`config.mk`:
```
export PLATFORM = ihp-sg13g2
export DESIGN_NAME = touch_decoder
export DESIGN_NICKNAME = d
export VERILOG_FILES = /design/src/rtl/touch_pkg.sv /design/src/rtl/touch_evt_fifo.sv /design/src/rtl/touch_decoder.sv
export SDC_FILE = /design/constraint.sdc
export NUM_CORES = 1
export LEC_CHECK = 0
export BUFFER_PORTS_ARGS = -buffer_cell sg13g2_buf_2
export CAP_MARGIN = 20
export CORE_MARGIN = 20
export CORE_UTILIZATION = 25
export CTS_BUF_LIST = sg13g2_buf_8
export DETAILED_ROUTE_END_ITERATION = 10
export GPL_TIMING_DRIVEN = 0
export SETUP_SLACK_MARGIN = 0.5
export SKIP_LAST_GASP = 1
export SYNTH_ARGS = -nofsm -noshare
export SYNTH_HDL_FRONTEND = slang
export SYNTH_SLANG_ARGS = --single-unit
```
`constraint.sdc`:
```
create_clock -name clk -period 2.3 [get_ports clk]
set_clock_uncertainty 0.15 [all_clocks]
set_input_delay 0.69 -clock clk [delete_from_list [all_inputs] [get_ports clk]]
set_output_delay 0.69 -clock clk [all_outputs]
set_load 0.02 [all_outputs]
```
`src/rtl/touch_pkg.sv`:
```
// Shared definitions for the touch decoder slice.
//   - sensor code constants (TOUCH_NONE, TOUCH_S1..TOUCH_S4)
//   - event word layout: [EVT_PRESS_BIT] press/release, [EVT_IDX_MSB:0] sensor index
//   - event FIFO depth and debounce FSM state type
//   - helpers to build an event word and a one-hot key map from a code
package touch_pkg;

  localparam logic [2:0] TOUCH_NONE = 3'd0;
  localparam logic [2:0] TOUCH_S1   = 3'd1;
  localparam logic [2:0] TOUCH_S2   = 3'd2;
  localparam logic [2:0] TOUCH_S3   = 3'd3;
  localparam logic [2:0] TOUCH_S4   = 3'd4;

  localparam int EVT_PRESS_BIT   = 2;
  localparam int EVT_IDX_MSB     = 1;
  localparam int EVT_W           = EVT_PRESS_BIT + 1;
  localparam int TOUCH_EVT_DEPTH = 4;

  typedef enum logic {
    ST_IDLE = 1'b0,
    ST_HELD = 1'b1
  } deb_state_e;

  // Event word for a sensor code 1..4; the stored index is code-1.
  function automatic logic [EVT_W-1:0] make_evt(input logic press, input logic [2:0] code);
    logic [2:0] idx;
    idx = code - 3'd1;
    return {press, idx[EVT_IDX_MSB:0]};
  endfunction

  function automatic logic [3:0] code_to_onehot(input logic [2:0] code);
    logic [3:0] onehot;
    case (code)
      TOUCH_S1: onehot = 4'b0001;
      TOUCH_S2: onehot = 4'b0010;
      TOUCH_S3: onehot = 4'b0100;
      TOUCH_S4: onehot = 4'b1000;
      default:  onehot = 4'b0000;
    endcase
    return onehot;
  endfunction

endpackage

```
`src/rtl/touch_evt_fifo.sv`:
```
// Event FIFO: TOUCH_EVT_DEPTH entries of EVT_W bits, up to two pushes and
// one pop per cycle.
//   clk, rst              : clock, synchronous active-high reset
//   push_vld[1:0]         : slot 0 / slot 1 push requests (slot 0 is older)
//   push_data0/push_data1 : event words for slot 0 / slot 1
//   pop_req               : consumer ready; pops the head when non-empty
//   head_vld, head_data   : head entry (head_data is 0 when empty)
//   drop                  : pulse, at least one push did not fit this cycle
module touch_evt_fifo
  import touch_pkg::*;
(
  input  logic             clk,
  input  logic             rst,
  input  logic [1:0]       push_vld,
  input  logic [EVT_W-1:0] push_data0,
  input  logic [EVT_W-1:0] push_data1,
  input  logic             pop_req,
  output logic             head_vld,
  output logic [EVT_W-1:0] head_data,
  output logic             drop
);

  localparam int PTR_W = $clog2(TOUCH_EVT_DEPTH);
  localparam int CNT_W = PTR_W + 1;

  logic [EVT_W-1:0] mem_q [TOUCH_EVT_DEPTH];
  logic [EVT_W-1:0] mem_d [TOUCH_EVT_DEPTH];
  logic [PTR_W-1:0] rd_ptr_q, rd_ptr_d;
  logic [PTR_W-1:0] wr_ptr_q, wr_ptr_d;
  logic [PTR_W-1:0] wr_ptr1;
  logic [CNT_W-1:0] count_q, count_d;
  logic [CNT_W-1:0] free;
  logic             pop, acc0, acc1;

  always_comb begin
    pop  = pop_req && (count_q != '0);
    // A same-cycle pop frees its slot for this cycle's pushes.
    free = CNT_W'(TOUCH_EVT_DEPTH) - count_q + CNT_W'(pop);
    // Slot 0 gets first claim on the space, so a release is kept over a press.
    acc0 = push_vld[0] && (free != '0);
    acc1 = push_vld[1] && (free > CNT_W'(acc0));
    drop = (push_vld[0] && !acc0) || (push_vld[1] && !acc1);

    wr_ptr1  = wr_ptr_q + PTR_W'(acc0);
    wr_ptr_d = wr_ptr_q + PTR_W'(acc0) + PTR_W'(acc1);
    rd_ptr_d = rd_ptr_q + PTR_W'(pop);
    count_d  = count_q + CNT_W'(acc0) + CNT_W'(acc1) - CNT_W'(pop);

    for (int i = 0; i < TOUCH_EVT_DEPTH; i++) begin
      mem_d[i] = mem_q[i];
      if (acc0 && (wr_ptr_q == PTR_W'(i))) begin
        mem_d[i] = push_data0;
      end else if (acc1 && (wr_ptr1 == PTR_W'(i))) begin
        mem_d[i] = push_data1;
      end
    end
  end

  always_ff @(posedge clk) begin
    if (rst) begin
      rd_ptr_q <= '0;
      wr_ptr_q <= '0;
      count_q  <= '0;
    end else begin
      rd_ptr_q <= rd_ptr_d;
      wr_ptr_q <= wr_ptr_d;
      count_q  <= count_d;
    end
  end

  // Storage needs no reset: it is only visible through head_vld.
  always_ff @(posedge clk) begin
    mem_q <= mem_d;
  end

  assign head_vld  = (count_q != '0);
  assign head_data = head_vld ? mem_q[rd_ptr_q] : '0;

endmodule

```
`src/rtl/touch_decoder.sv`:
```
// Capacitive touch decoder: synchronizes a 4-bit sensor code, debounces it,
// presents a one-hot key map and queues press/release events.
//   clk, rst     : clock, synchronous active-high reset
//   code_in      : asynchronous sensor code (0 none, 1..4 sensor, 5..15 invalid)
//   key_state    : debounced one-hot key map
//   evt_valid    : event available; evt_data holds it
//   evt_ready    : consumer accepts the head event
//   evt_data     : [2] press(1)/release(0), [1:0] sensor index
//   evt_overflow : sticky, an event was dropped
//   invalid_seen : sticky, an invalid synchronized code occurred
module touch_decoder
  import touch_pkg::*;
#(
  parameter int DEBOUNCE_CYCLES = 16
) (
  input  logic             clk,
  input  logic             rst,
  input  logic [3:0]       code_in,
  output logic [3:0]       key_state,
  output logic             evt_valid,
  input  logic             evt_ready,
  output logic [EVT_W-1:0] evt_data,
  output logic             evt_overflow,
  output logic             invalid_seen
);

  localparam logic [7:0] ACCEPT_CNT = 8'(DEBOUNCE_CYCLES);

  logic [3:0]       sync1_q, sync1_d;
  logic [3:0]       code_s_q, code_s_d;
  logic [2:0]       cand_q, cand_d;
  logic [7:0]       cnt_q, cnt_d;
  logic [2:0]       stable_q, stable_d;
  deb_state_e       state_q, state_d;
  logic             invalid_q, invalid_d;
  logic             ovf_q, ovf_d;
  logic [2:0]       code_m;
  logic             accept;
  logic [1:0]       push_vld;
  logic [EVT_W-1:0] push_data0, push_data1;
  logic             fifo_drop;

  always_comb begin
    sync1_d   = code_in;
    code_s_d  = sync1_q;
    invalid_d = invalid_q;
    if (code_s_q > 4'd4) begin
      code_m    = TOUCH_NONE;
      invalid_d = 1'b1;
    end else begin
      code_m = code_s_q[2:0];
    end

    // Candidate tracking: a new code reloads the candidate and restarts the
    // count; acceptance needs DEBOUNCE_CYCLES further matching cycles.
    cand_d = cand_q;
    cnt_d  = cnt_q;
    accept = 1'b0;
    if (code_m != cand_q) begin
      cand_d = code_m;
      cnt_d  = '0;
    end else begin
      accept = (cnt_q >= ACCEPT_CNT);
      if (cnt_q != 8'hFF) begin
        cnt_d = cnt_q + 8'd1;
      end
    end

    state_d    = state_q;
    stable_d   = stable_q;
    push_vld   = 2'b00;
    push_data0 = '0;
    push_data1 = '0;
    // Re-acceptance of the current stable code is a no-op.
    if (accept && (cand_q != stable_q)) begin
      stable_d = cand_q;
      state_d  = (cand_q == TOUCH_NONE) ? ST_IDLE : ST_HELD;
      if (state_q == ST_HELD && cand_q != TOUCH_NONE) begin
        push_vld   = 2'b11;
        push_data0 = make_evt(1'b0, stable_q);
        push_data1 = make_evt(1'b1, cand_q);
      end else if (state_q == ST_HELD) begin
        push_vld   = 2'b01;
        push_data0 = make_evt(1'b0, stable_q);
      end else begin
        push_vld   = 2'b01;
        push_data0 = make_evt(1'b1, cand_q);
      end
    end

    ovf_d = ovf_q | fifo_drop;
  end

  always_ff @(posedge clk) begin
    if (rst) begin
      sync1_q   <= '0;
      code_s_q  <= '0;
      cand_q    <= TOUCH_NONE;
      cnt_q     <= '0;
      stable_q  <= TOUCH_NONE;
      state_q   <= ST_IDLE;
      invalid_q <= 1'b0;
      ovf_q     <= 1'b0;
    end else begin
      sync1_q   <= sync1_d;
      code_s_q  <= code_s_d;
      cand_q    <= cand_d;
      cnt_q     <= cnt_d;
      stable_q  <= stable_d;
      state_q   <= state_d;
      invalid_q <= invalid_d;
      ovf_q     <= ovf_d;
    end
  end

  touch_evt_fifo u_evt_fifo (
    .clk       (clk),
    .rst       (rst),
    .push_vld  (push_vld),
    .push_data0(push_data0),
    .push_data1(push_data1),
    .pop_req   (evt_ready),
    .head_vld  (evt_valid),
    .head_data (evt_data),
    .drop      (fifo_drop)
  );

  assign key_state    = code_to_onehot(stable_q);
  assign evt_overflow = ovf_q;
  assign invalid_seen = invalid_q;

endmodule

```
==> run_results.csv, run 1 <==
group,metric,value,unit
run_status,outcome,"finished, final reports clean",
worst_setup_path,crit_fanout,2,
clock_network,clockBufferDepth,2,
global_route,grt_antenna_before_repair,0,
clock_network,cts_tree,"built",
finish,finalNetCount,385,
floorplanning,dieArea,30300,sq um
power_and_ir_drop,power_density_relative_to_cell_area,276,nW/um^2
clock_network,cts_hold_buf,0,
global_route,track_usage,0.0364,
timing,final.period_utilization,0.801,
route,drt-wirelength-per-cell,20.9,microns
worst_setup_path,classification_of_the_worst_setup_path,"in -> reg",
synth,multiplexer_fraction_of_the_synthesized_cell_area,0.0619,
synth,yosysSeqAreaShare,0.480,
timing,max_slew.worst_pin.slew,247,ps
worst_setup_path,crit_required,2190,ps
clock_network,clock_sinks,44,
finish,final_core_utilization,0.337,
route,route.vias.total,2178,
finish,area_growth_syn_to_layout,28.8,%
route,drcViolationCount,0,
timing,timing.final.hold_violations,0,
finish,drive_above_1_share,0.166,
finish,layout_commonest_cell,"sg13g2_tiehi",
route,wl,7940,microns
worst_setup_path,reg2regPathDepth,10,
power_and_ir_drop,static-leakage-power,745,nW
synth,synth-warning-count,1,
synth,postSynthCellCount,272,
placement,portBuffers,15,
global_route,vias_in_the_first_global_route,2153,
placement,last_weighted_congestion_value_of_the_routability_driven_placer,0.502,
synth,synth-compound-area-share,0.114,
global_route,grt_overflow_total,0,
timing,fin_crit,1840,ps
route,routed-wl-metal4,441,microns
worst_setup_path,r2r-end,"u_evt_fifo.count_q[2]$_SDFF_PP0_",
floorplanning,n_tap_cell,0,
worst_setup_path,worstSetupEndpointType,"register",
floorplanning,floorplan.rows,34,
clock_network,insertion_delay_to_the_later_sink_of_the_worst_skew_pair,170,ps
route,drt_first_iter_violations,157,
power_and_ir_drop,fin_total_pwr,1.59,mW
worst_hold_path,timing.hold.worst.class,"reg -> reg",
synth,synth_simple_gate_area_share,0.242,
timing,drv_fanout,0,
timing,report.final.slew_viol_count,0,
worst_hold_path,worst_hold_path_ep,"code_s_q[2]$_SDFF_PP0_",
route,drt-metal2-wl,3910,microns
floorplanning,boundary_pins,17,
floorplanning,die_width,174,microns
synth,syn_avg_cell_area,16.5,sq um
finish,ant_cells,0,
power_and_ir_drop,ir_worst_vdd,0.00213,V
synth,synth.cell_area,4490,sq um
timing,setup_viol,0,
synth,main_combinational_cell_family_by_area_after_synthesis,"simple AND/OR/NAND/NOR gates",
finish,n_fill_cell,1101,
clock_network,clock-root-buffer,"sg13g2_buf_8",
global_route,grt_pass1_wl,12600,microns
synth,ys_ff_latch,44,
route,metal3_wirelength,3580,microns
floorplanning,floorplan.core_area,17100,sq um
route,ant_nets,0,
worst_setup_path,cp_data_arrival_time,1740,ps
worst_setup_path,r2r-start,"code_s_q[0]$_SDFF_PP0_",
timing,grt_setup_unrepaired,"true",
synth,synth.distinct_cells,33,
timing,timing_limited_maximum_frequency,0.543,GHz
flow_run,timing.max_cap.violations,0,
clock_network,path_clk_slew,30,ps
worst_setup_path,cp-start-kind,"primary input",
route,router_iterations_before_antenna_repair,4,
worst_hold_path,hold_start,"code_s_d[2]$_SDFF_PP0_",
route,drt-vias-per-instance,5.73,
worst_hold_path,hold-path-cell-count,1,
clock_network,cts_htree_levels,3,
finish,layout_common_cells,"44 x sg13g2_tiehi, 42 x sg13g2_dfrbpq_1, 31 x sg13g2_nor2_1, 31 x sg13g2_buf_1, 22 x sg13g2_inv_1",
worst_setup_path,reg2reg_setup_slack,590,ps
global_route,grt_start_max_net_pins,9,
floorplanning,initial_utilization,0.262,
timing,timing.slew.headroom,0.902,
floorplanning,fp.dieH,174,microns
clock_network,cts_inserted_buffers,9,
synth,synthXorXnorAreaFrac,0.0420,
placement,dpl_wire_length,5560,microns
==> synthesized netlist by cell type <==
master | number | area, sq um
sg13g2_nand3_1 | 9 | 81.6
sg13g2_nor2b_1 | 15 | 136
sg13g2_nor2b_2 | 2 | 25.4
sg13g2_xor2_1 | 5 | 72.6
sg13g2_nor4_1 | 5 | 54.4
sg13g2_o21ai_1 | 13 | 118
sg13g2_or2_1 | 1 | 9.07
sg13g2_nand2_1 | 17 | 123
sg13g2_and3_1 | 4 | 50.8
sg13g2_nor3_2 | 3 | 49.0
sg13g2_mux2_1 | 9 | 163
sg13g2_nor2_1 | 32 | 232
sg13g2_inv_1 | 20 | 109
sg13g2_or3_1 | 3 | 38.1
sg13g2_and4_1 | 1 | 14.5
sg13g2_mux4_1 | 3 | 114
sg13g2_buf_1 | 7 | 50.8
sg13g2_buf_8 | 2 | 47.2
sg13g2_a221oi_1 | 3 | 43.5
sg13g2_a21oi_1 | 19 | 172
sg13g2_nand4_1 | 1 | 10.9
sg13g2_dfrbpq_1 | 44 | 2160
sg13g2_a21o_1 | 2 | 25.4
sg13g2_buf_2 | 3 | 27.2
sg13g2_nor3_1 | 9 | 81.6
sg13g2_tiehi | 1 | 7.26
sg13g2_buf_4 | 2 | 29.0
sg13g2_nand2_2 | 2 | 21.8
sg13g2_nand2b_1 | 3 | 27.2
sg13g2_a22oi_1 | 14 | 152
sg13g2_nor4_2 | 3 | 65.3
sg13g2_xnor2_1 | 8 | 116
sg13g2_and2_1 | 7 | 63.5
==> registers in the layout (all words and copies together) (netlist names) <==
| register | flops |
|---|---|
| code_s_d | 4 |
| cnt_q | 8 |
| code_s_q | 4 |
| u_evt_fifo.mem_q | 12 |
| state_q | 1 |
| u_evt_fifo.wr_ptr_q | 2 |
| evt_overflow | 1 |
| invalid_seen | 1 |
| u_evt_fifo.count_q | 3 |
| cand_q | 3 |
| u_evt_fifo.rd_ptr_q | 2 |
| stable_q | 3 |
==> worst max path at each step <==
stage / startpoint / to / slack [ps] / depth (start not counted)
after global routing: evt_ready / u_evt_fifo.mem_q[3]$_DFFE_PP_ / 390 / 10
final: evt_ready / u_evt_fifo.mem_q[0]$_DFFE_PP_ / 460 / 12
after global placement: evt_ready / u_evt_fifo.mem_q[10]$_DFFE_PP_ / 170 / 8
after CTS: evt_ready / u_evt_fifo.mem_q[3]$_DFFE_PP_ / 440 / 10
after detailed placement: evt_ready / u_evt_fifo.mem_q[3]$_DFFE_PP_ / -5 / 10
after floorplan: evt_ready / u_evt_fifo.mem_q[10]$_DFFE_PP_ / 400 / 8
==> report_power, final <==
part           total, mW  switching, mW  internal (mW)
Clock              0.493          0.200          0.293
Combinational     0.0653         0.0342         0.0310
Sequential          1.04        0.00520           1.03
Total               1.59          0.239           1.35
==> worst max-delay path, cell delays in order <==
cell            delay (ps)
sg13g2_buf_16           60
sg13g2_nor2b_2          90
sg13g2_buf_8            80
sg13g2_nor4_2          170
sg13g2_nor2b_2          60
sg13g2_buf_1            70
sg13g2_buf_1            60
sg13g2_buf_2            80
sg13g2_nor2b_1          70
sg13g2_o21ai_1         110
sg13g2_a21oi_2         100
sg13g2_a22oi_1          80
==> timing repair <==
action | in CTS | in global routing
setup endpoints to repair | 17 | 17
cloned | 0 | 0
gates resized for setup | 24 | 18
setup buffers | 18 | 9
pin swaps | 10 | 11
==> metrics by stage <==
step                cell area (sq um)  setup WS (ps)  std cells  hold slack, ps  setup TNS [ps]
floorplan                        4830            401        315            96.4               0
global placement                 4960            167        330            98.4               0
detailed placement               5030          -4.96        340            98.9           -8.05
CTS                              5570            439        371             107               0
global route                     5780            394        380             115               0
finish                           5780            459        380             106               0
==> per-layer routing <==
layer / share of wire / global-route usage / up-vias
Metal5: 0 / 0 / -
Metal4: 0.056 / 0.00104 / 0
Metal3: 0.45 / 0.0577 / 74
Metal2: 0.49 / 0.0907 / 956
Metal1: - / - / 1148
==> cells by family after synthesis <==
kind of cell / count (synthesis)
multiplexers: 12
other: 1
AND/OR/NAND/NOR: 117
AO/OA/AOI/OAI: 51
buffers and inverters: 34
flip-flops: 44
XOR/XNOR: 13
==> cell type report <==
class                   count  area (sq um)  area share
multi-input cells         193          2080       0.361
repair buffers             52           655       0.113
clock buffers               9           212      0.0367
clock inverters             4          21.8     0.00377
flip-flops and latches     44          2160       0.374
tie cells                  44           319      0.0552
inverters                  20           134      0.0232
plain buffers              14           194      0.0336
Power figures use the tool's default switching activity.
==> run 2: changes to the inputs <==
--- a/config.mk
+++ b/config.mk
@@ -5,6 +5,7 @@
 export SDC_FILE = /design/constraint.sdc
 export NUM_CORES = 1
 export LEC_CHECK = 0
+export ABC_AREA = 1
 export BUFFER_PORTS_ARGS = -buffer_cell sg13g2_buf_2
 export CAP_MARGIN = 20
 export CORE_MARGIN = 20
==> constraint.sdc (replaced) <==
create_clock -name clk -period 1.7 [get_ports clk]
set_clock_uncertainty 0.15 [all_clocks]
set_input_delay 0.51 -clock clk [delete_from_list [all_inputs] [get_ports clk]]
set_output_delay 0.51 -clock clk [all_outputs]
set_load 0.02 [all_outputs]
==> run_results.csv, run 2 <==
group,metric,value,unit
timing,timing_limited_maximum_frequency,0.539,GHz
synth,synth-compound-area-share,0.0976,
worst_setup_path,worstSetupEndpointType,"register",
finish,ant_cells,0,
finish,largest_reg_flops,12,
finish,largest_registers,"u_evt_fifo.mem_q (12), cnt_q (8)",
floorplanning,n_tap_cell,0,
timing,timing.slew.headroom,0.902,
power_and_ir_drop,share_clk_of_total_power,0.241,
placement,portBuffers,16,
power_and_ir_drop,static-leakage-power,714,nW
worst_setup_path,critical-path-max-stage-delay,190,ps
synth,synth.cell_area,4390,sq um
finish,finalNetCount,447,
route,metal3_wirelength,3280,microns
clock_network,cts_tree,"built",
synth,synth_simple_gate_area_share,0.324,
power_and_ir_drop,fin_total_pwr,2.74,mW
clock_network,clockBufferDepth,2,
timing,setup_viol,18,
flow_run,timing.max_cap.violations,0,
synth,main_combinational_cell_family_by_area_after_synthesis,"simple AND/OR/NAND/NOR gates",
route,drt-vias-per-instance,5.06,
power_and_ir_drop,p_switching,574,uW
placement,place_area,4940,sq um
placement,dpl_wire_length,5700,microns
route,routed-wl-metal4,94,microns
floorplanning,floorplan.core_area,17000,sq um
global_route,grt_pass1_wl,13100,microns
run_status,failing_checks,"setup timing",
global_route,grt_start_max_net_pins,9,
synth,ys_top_cells_by_area,"sg13g2_dfrbpq_1 49%, sg13g2_nand2_1 10%, sg13g2_nor2_1 5.6%",
route,drt-metal2-wl,4920,microns
timing,report.final.slew_viol_count,0,
worst_setup_path,classification_of_the_worst_setup_path,"reg -> reg",
floorplanning,fp.dieH,172,microns
route,ant_nets,0,
power_and_ir_drop,ir_worst_vdd,0.0102,V
finish,area_growth_syn_to_layout,35.6,%
route,route.vias.total,2236,
timing,final.period_utilization,1.09,
worst_setup_path,critPathTopFamily,"simple AND/OR/NAND/NOR gates",
worst_setup_path,cp_data_arrival_time,1760,ps
synth,synth-warning-count,1,
synth,synth_top_area_frac,0.491,
run_status,outcome,"finished, violations left",
finish,drive_above_1_share,0.299,
power_and_ir_drop,pwr-share-seq,0.552,
floorplanning,die_width,172,microns
synth,postSynthCellCount,316,
power_and_ir_drop,internal-power,2.16,mW
timing,max_slew.worst_pin.slew,247,ps
global_route,track_usage,0.0395,
timing,fin_ws,-155,ps
placement,detailedPlace.worstSlack,-455,ps
worst_setup_path,cp_cell_sequence,"inv_1 > nor2_2 > nand3_1 > nand2_1 > nor2b_2 > buf_2 > nand3_1 > buf_2 > nor2_2 > inv_2 > buf_1 > nor2_2 > inv_4 > o21ai_1 > nand2_1 > nand2_1",
global_route,grt_overflow_total,0,
clock_network,cts_inserted_buffers,9,
route,drcViolationCount,0,
synth,ys.flop_type,"sg13g2_dfrbpq_1",
floorplanning,dieArea,29700,sq um
power_and_ir_drop,netSwitchingFraction,0.210,
route,drt-wirelength-per-cell,18.8,microns
synth,synth.distinct_cells,23,
finish,finished_cell_area,5950,sq um
synth,synth.largest_area_cell,"sg13g2_dfrbpq_1",
synth,multiplexer_fraction_of_the_synthesized_cell_area,0,
timing,drv_fanout,0,
finish,layout_common_cells,"45 x sg13g2_nand2_1, 44 x sg13g2_tiehi, 33 x sg13g2_inv_1",
timing,final.setup.tns,-2260,ps
timing,finalHoldWorstSlack,106,ps
worst_setup_path,critical_path.slowest_cell,"sg13g2_dfrbpq_2",
synth,yosysSeqAreaShare,0.491,
synth,ys_ff_latch,44,
worst_setup_path,crit_required,1610,ps
synth,syn_avg_cell_area,13.9,sq um
clock_network,clock-root-buffer,"sg13g2_buf_8",
route,wl,8300,microns
clock_network,clock_sinks,44,
global_route,vias_in_the_first_global_route,2176,
global_route,grt_antenna_before_repair,0,
clock_network,cts_hold_buf,0,
route,router_iterations_before_antenna_repair,4,
power_and_ir_drop,power_density_relative_to_cell_area,460,nW/um^2
timing,fin_crit,1850,ps
floorplanning,initial_utilization,0.259,
clock_network,cts_htree_levels,3,
floorplanning,boundary_pins,17,
worst_hold_path,timing.hold.worst.class,"reg -> reg",
timing,timing.final.hold_violations,0,
timing,grt_setup_unrepaired,"true",
worst_setup_path,crit_fanout,6,
worst_setup_path,cp-start-kind,"register",
placement,last_weighted_congestion_value_of_the_routability_driven_placer,0.475,
finish,registers.top_by_ff_count,"u_evt_fifo.mem_q",
floorplanning,floorplan.rows,34,
clock_network,insertion_delay_to_the_later_sink_of_the_worst_skew_pair,170,ps
route,drt_first_iter_violations,101,
power_and_ir_drop,power.combinational.fraction,0.207,
synth,synth.top_cells.by_count,"62 x sg13g2_nand2_1, 44 x sg13g2_dfrbpq_1, 38 x sg13g2_inv_1, 34 x sg13g2_nor2_1, 27 x sg13g2_nand3_1",
finish,layout_commonest_cell,"sg13g2_nand2_1",
synth,synthXorXnorAreaFrac,0.0298,
worst_setup_path,timing.critical_path.buf_inv,6,
synth,yosysMostFrequentCell,"sg13g2_nand2_1",
clock_network,path_clk_slew,30,ps
-- run 2: changes by cell type after synthesis, moves of 8 or more --
cell and change:
sg13g2_nand2_1 +45, sg13g2_mux2_1 -9, sg13g2_inv_1 +18, sg13g2_o21ai_1 +8
sg13g2_a22oi_1 -13, sg13g2_nand3_1 +18, sg13g2_nand2b_1 +8
-- run 2: per-layer routing --
layer | vias to the layer above | global-route usage | share of wire
Metal5 | - | 0 | 0
Metal1 | 1263 | - | -
Metal2 | 953 | 0.103 | 0.59
Metal4 | 0 | 0 | 0.011
Metal3 | 20 | 0.0599 | 0.40
-- run 2: worst paths after layout --
path	slack (ps)	to	cells after the start	startpoint
max	-150	u_evt_fifo.mem_q[6]$_DFFE_PP_	16	code_s_q[2]$_SDFF_PP0_
min	110	code_s_q[0]$_SDFF_PP0_	1	code_s_d[0]$_SDFF_PP0_
min reg2reg	110	code_s_q[0]$_SDFF_PP0_	1	code_s_d[0]$_SDFF_PP0_
max reg2reg	-150	u_evt_fifo.mem_q[6]$_DFFE_PP_	16	code_s_q[2]$_SDFF_PP0_
-- run 2: cells by family (layout without fill, tap and decap cells) --
logic type	count (synthesis)	after routing
simple gates	172	172
compound gates	47	47
flops	44	44
buf+inv	43	126
xor+xnor	9	9
other cells	1	44
-- run 2: final cells by class --
class,count,area (sq um)
buffer,5,58.1
clock buffer,9,212
clock inverter,4,21.8
fill,1119,11000
inverter,38,227
multi-input combinational,228,2210
sequential,44,2180
tie,44,319
timing repair buffer,70,724
-- run 2: through the flow --
step | utilization | std cells
finish | 0.351 | 442
global route | 0.351 | 442
floorplan | - | 359
global placement | 0.289 | 375
detailed placement | 0.291 | 380
CTS | 0.340 | 431
-- run 2: worst register-to-register path, delay by kind of cell, from the launching register on --
kind	cells	stage delay (ps)
buffers and inverters	6	480
AO/OA/AOI/OAI	1	110
flip-flops	1	190
AND/OR/NAND/NOR	9	800
-- run 2: repair_timing --
item	CTS	global route
gates resized for setup	75	20
endpoints found under the hold margin	0	0
setup buffers	38	11
gates cloned	0	0
setup endpoints to repair	48	37
pin swaps	38	10
-- run 2: power groups by stage --
stage / Sequential, mW / Combinational (mW) / Clock (mW)
global route: 1.51 / 0.614 / 0.725
finish: 1.51 / 0.565 / 0.659
floorplan: 1.51 / 0.266 / 0
global placement: 1.51 / 0.341 / 0
detailed placement: 1.52 / 0.353 / 0
CTS: 1.51 / 0.524 / 0.678
==> run 3: changes to the inputs <==
--- a/config.mk
+++ b/config.mk
@@ -12,9 +12,10 @@
 export CORE_UTILIZATION = 25
 export CTS_BUF_LIST = sg13g2_buf_8
 export DETAILED_ROUTE_END_ITERATION = 10
-export GPL_TIMING_DRIVEN = 0
+export GPL_TIMING_DRIVEN = 1
 export SETUP_SLACK_MARGIN = 0.5
 export SKIP_LAST_GASP = 1
+export SLEW_MARGIN = 20
 export SYNTH_ARGS = -nofsm -noshare
 export SYNTH_HDL_FRONTEND = slang
 export SYNTH_SLANG_ARGS = --single-unit
==> run_results.csv, run 3 (synthesis gave the netlist of run 2 again) <==
group,metric,value,unit
power_and_ir_drop,power_density_relative_to_cell_area,441,nW/um^2
floorplanning,fp.dieH,172,microns
clock_network,cts_hold_buf,0,
worst_setup_path,crit_required,1610,ps
power_and_ir_drop,ir_worst_vdd,0.0101,V
floorplanning,floorplan.core_area,17000,sq um
finish,layout_common_cells,"72 x sg13g2_buf_1, 47 x sg13g2_nand2_1, 44 x sg13g2_tiehi",
finish,finalNetCount,482,
finish,ant_cells,0,
run_status,failing_checks,"setup timing",
route,drt_first_iter_violations,135,
clock_network,insertion_delay_to_the_later_sink_of_the_worst_skew_pair,180,ps
finish,layout_commonest_cell,"sg13g2_buf_1",
global_route,grt_pass1_wl,13600,microns
worst_setup_path,cp_data_arrival_time,1760,ps
route,routed-wl-metal4,162,microns
timing,report.final.slew_viol_count,0,
finish,registers.top_by_ff_count,"u_evt_fifo.mem_q",
flow_run,timing.max_cap.violations,0,
worst_hold_path,timing.hold.worst.class,"reg -> reg",
global_route,track_usage,0.0404,
worst_setup_path,classification_of_the_worst_setup_path,"in -> reg",
timing,fin_crit,1850,ps
worst_setup_path,reg2reg_setup_slack,-110,ps
finish,largest_reg_flops,12,
route,router_iterations_before_antenna_repair,4,
worst_setup_path,critical-path-max-stage-delay,150,ps
run_status,outcome,"finished, violations left",
timing,max_slew.worst_pin.slew,234,ps
floorplanning,initial_utilization,0.259,
clock_network,path_clk_slew,30,ps
floorplanning,dieArea,29700,sq um
timing,fin_ws,-154,ps
timing,timing_limited_maximum_frequency,0.539,GHz
floorplanning,floorplan.rows,34,
worst_setup_path,crit_fanout,2,
clock_network,cts_inserted_buffers,9,
global_route,grt_antenna_before_repair,0,
clock_network,clockBufferDepth,2,
clock_network,cts_tree,"built",
route,wl,8540,microns
route,ant_nets,0,
global_route,grt_start_max_net_pins,9,
worst_setup_path,critical_path.slowest_cell,"sg13g2_nand4_1",
clock_network,clock-root-buffer,"sg13g2_buf_8",
route,drcViolationCount,0,
timing,grt_setup_unrepaired,"true",
placement,dpl_wire_length,6020,microns
worst_setup_path,crit_path_frequent_cell,"sg13g2_buf_1",
timing,setup_viol,17,
worst_setup_path,cp-start-kind,"primary input",
placement,detailedPlace.worstSlack,-268,ps
clock_network,clock_sinks,44,
route,drt-vias-per-instance,5.06,
route,metal3_wirelength,3420,microns
finish,area_growth_syn_to_layout,41.3,%
finish,drive_above_1_share,0.249,
finish,n_fill_cell,1110,
route,route.vias.total,2412,
floorplanning,boundary_pins,17,
worst_setup_path,worstSetupEndpointType,"register",
finish,layout.area.seq,2170,sq um
timing,final.period_utilization,1.09,
timing,timing.slew.headroom,0.907,
worst_setup_path,cp_cell_sequence,"buf_8 > nor2_2 > nor3_2 > o21ai_1 > buf_1 > nand4_1 > buf_1 > nand3_1 > buf_1 > buf_1 > buf_1 > buf_1 > buf_1 > buf_1 > nand2_2 > o21ai_1 > a21oi_1",
route,drt-metal2-wl,4950,microns
finish,largest_registers,"u_evt_fifo.mem_q (12), cnt_q (8)",
global_route,grt_overflow_total,0,
power_and_ir_drop,static-leakage-power,702,nW
floorplanning,die_width,172,microns
global_route,vias_in_the_first_global_route,2411,
clock_network,cts_htree_levels,3,
timing,timing.final.hold_violations,0,
placement,last_weighted_congestion_value_of_the_routability_driven_placer,0.477,
power_and_ir_drop,fin_total_pwr,2.74,mW
floorplanning,n_tap_cell,0,
route,drt-wirelength-per-cell,17.9,microns
timing,drv_fanout,0,
finish,multi_input_area,2220,sq um
placement,portBuffers,16,
[run 3: cell count changes in the layout (fill, tap and decap cells not counted), moves of 2 or more]
| cell | change |
|---|---|
| sg13g2_nand2_2 | -2 |
| sg13g2_dfrbpq_2 | -5 |
| sg13g2_inv_2 | -3 |
| sg13g2_inv_1 | +3 |
| sg13g2_dfrbpq_1 | +5 |
| sg13g2_buf_4 | +3 |
| sg13g2_buf_1 | +40 |
| sg13g2_buf_8 | +2 |
| sg13g2_nand2_1 | +2 |
| sg13g2_buf_2 | -9 |
[run 3: what timing repair did]
| item | CTS | global route |
|---|---|---|
| endpoints found under the setup margin | 38 | 39 |
| pin swaps | 26 | 12 |
| setup buffers | 20 | 10 |
| gates resized for setup | 56 | 23 |
[run 3: final timing paths]
| kind | startpoint | end | depth (start not counted) |
|---|---|---|---|
| worst max-delay path | evt_ready | u_evt_fifo.count_q[0]$_SDFF_PP0_ | 17 |
| worst max register to register | code_s_q[3]$_SDFF_PP0_ | u_evt_fifo.count_q[0]$_SDFF_PP0_ | 18 |
| worst min-delay path | code_s_d[2]$_SDFF_PP0_ | code_s_q[2]$_SDFF_PP0_ | 1 |
| worst min register to register | code_s_d[2]$_SDFF_PP0_ | code_s_q[2]$_SDFF_PP0_ | 1 |
[run 3: cell type report]
type,instances,area share
tie cells,44,0.0515
clock inverters,4,0.00351
multi-input cells,228,0.358
repair buffers,110,0.167
flip-flops and latches,44,0.350
inverters,38,0.0357
clock buffers,9,0.0342
[run 3: stage by stage]
step / instance area (sq um) / setup TNS [ps] / hold WS (ps) / std cells / utilization
after global routing: 6200 / -2940 / 114 / 477 / 0.365
after global placement: 5340 / -2870 / 97.9 / 434 / 0.315
after CTS: 6030 / -172 / 106 / 467 / 0.355
after detailed placement: 5340 / -3840 / 98.3 / 434 / 0.315
after floorplan: 4750 / -874 / 96.4 / 359 / -
final: 6200 / -927 / 106 / 477 / 0.365
[run 3: layer usage]
layer   GRT usage  up-vias  part of all wire
Metal5          0        -                 0
Metal4          0        0             0.019
Metal3     0.0634       34              0.40
Metal2      0.103     1045              0.58
Metal1          -     1333                 -
[run 3: critical path: cells and delay by family]
family	cells	cell delay [ps]
and+or+nand+nor	5	360
AOI/OAI and AO/OA	3	180
buffers and inverters	9	710
[run 3: report_power, final]
part	internal, mW	total (mW)	switching, mW
Sequential	1.47	1.50	0.0299
Clock	0.396	0.668	0.271
Combinational	0.273	0.565	0.292
Total	2.14	2.74	0.594
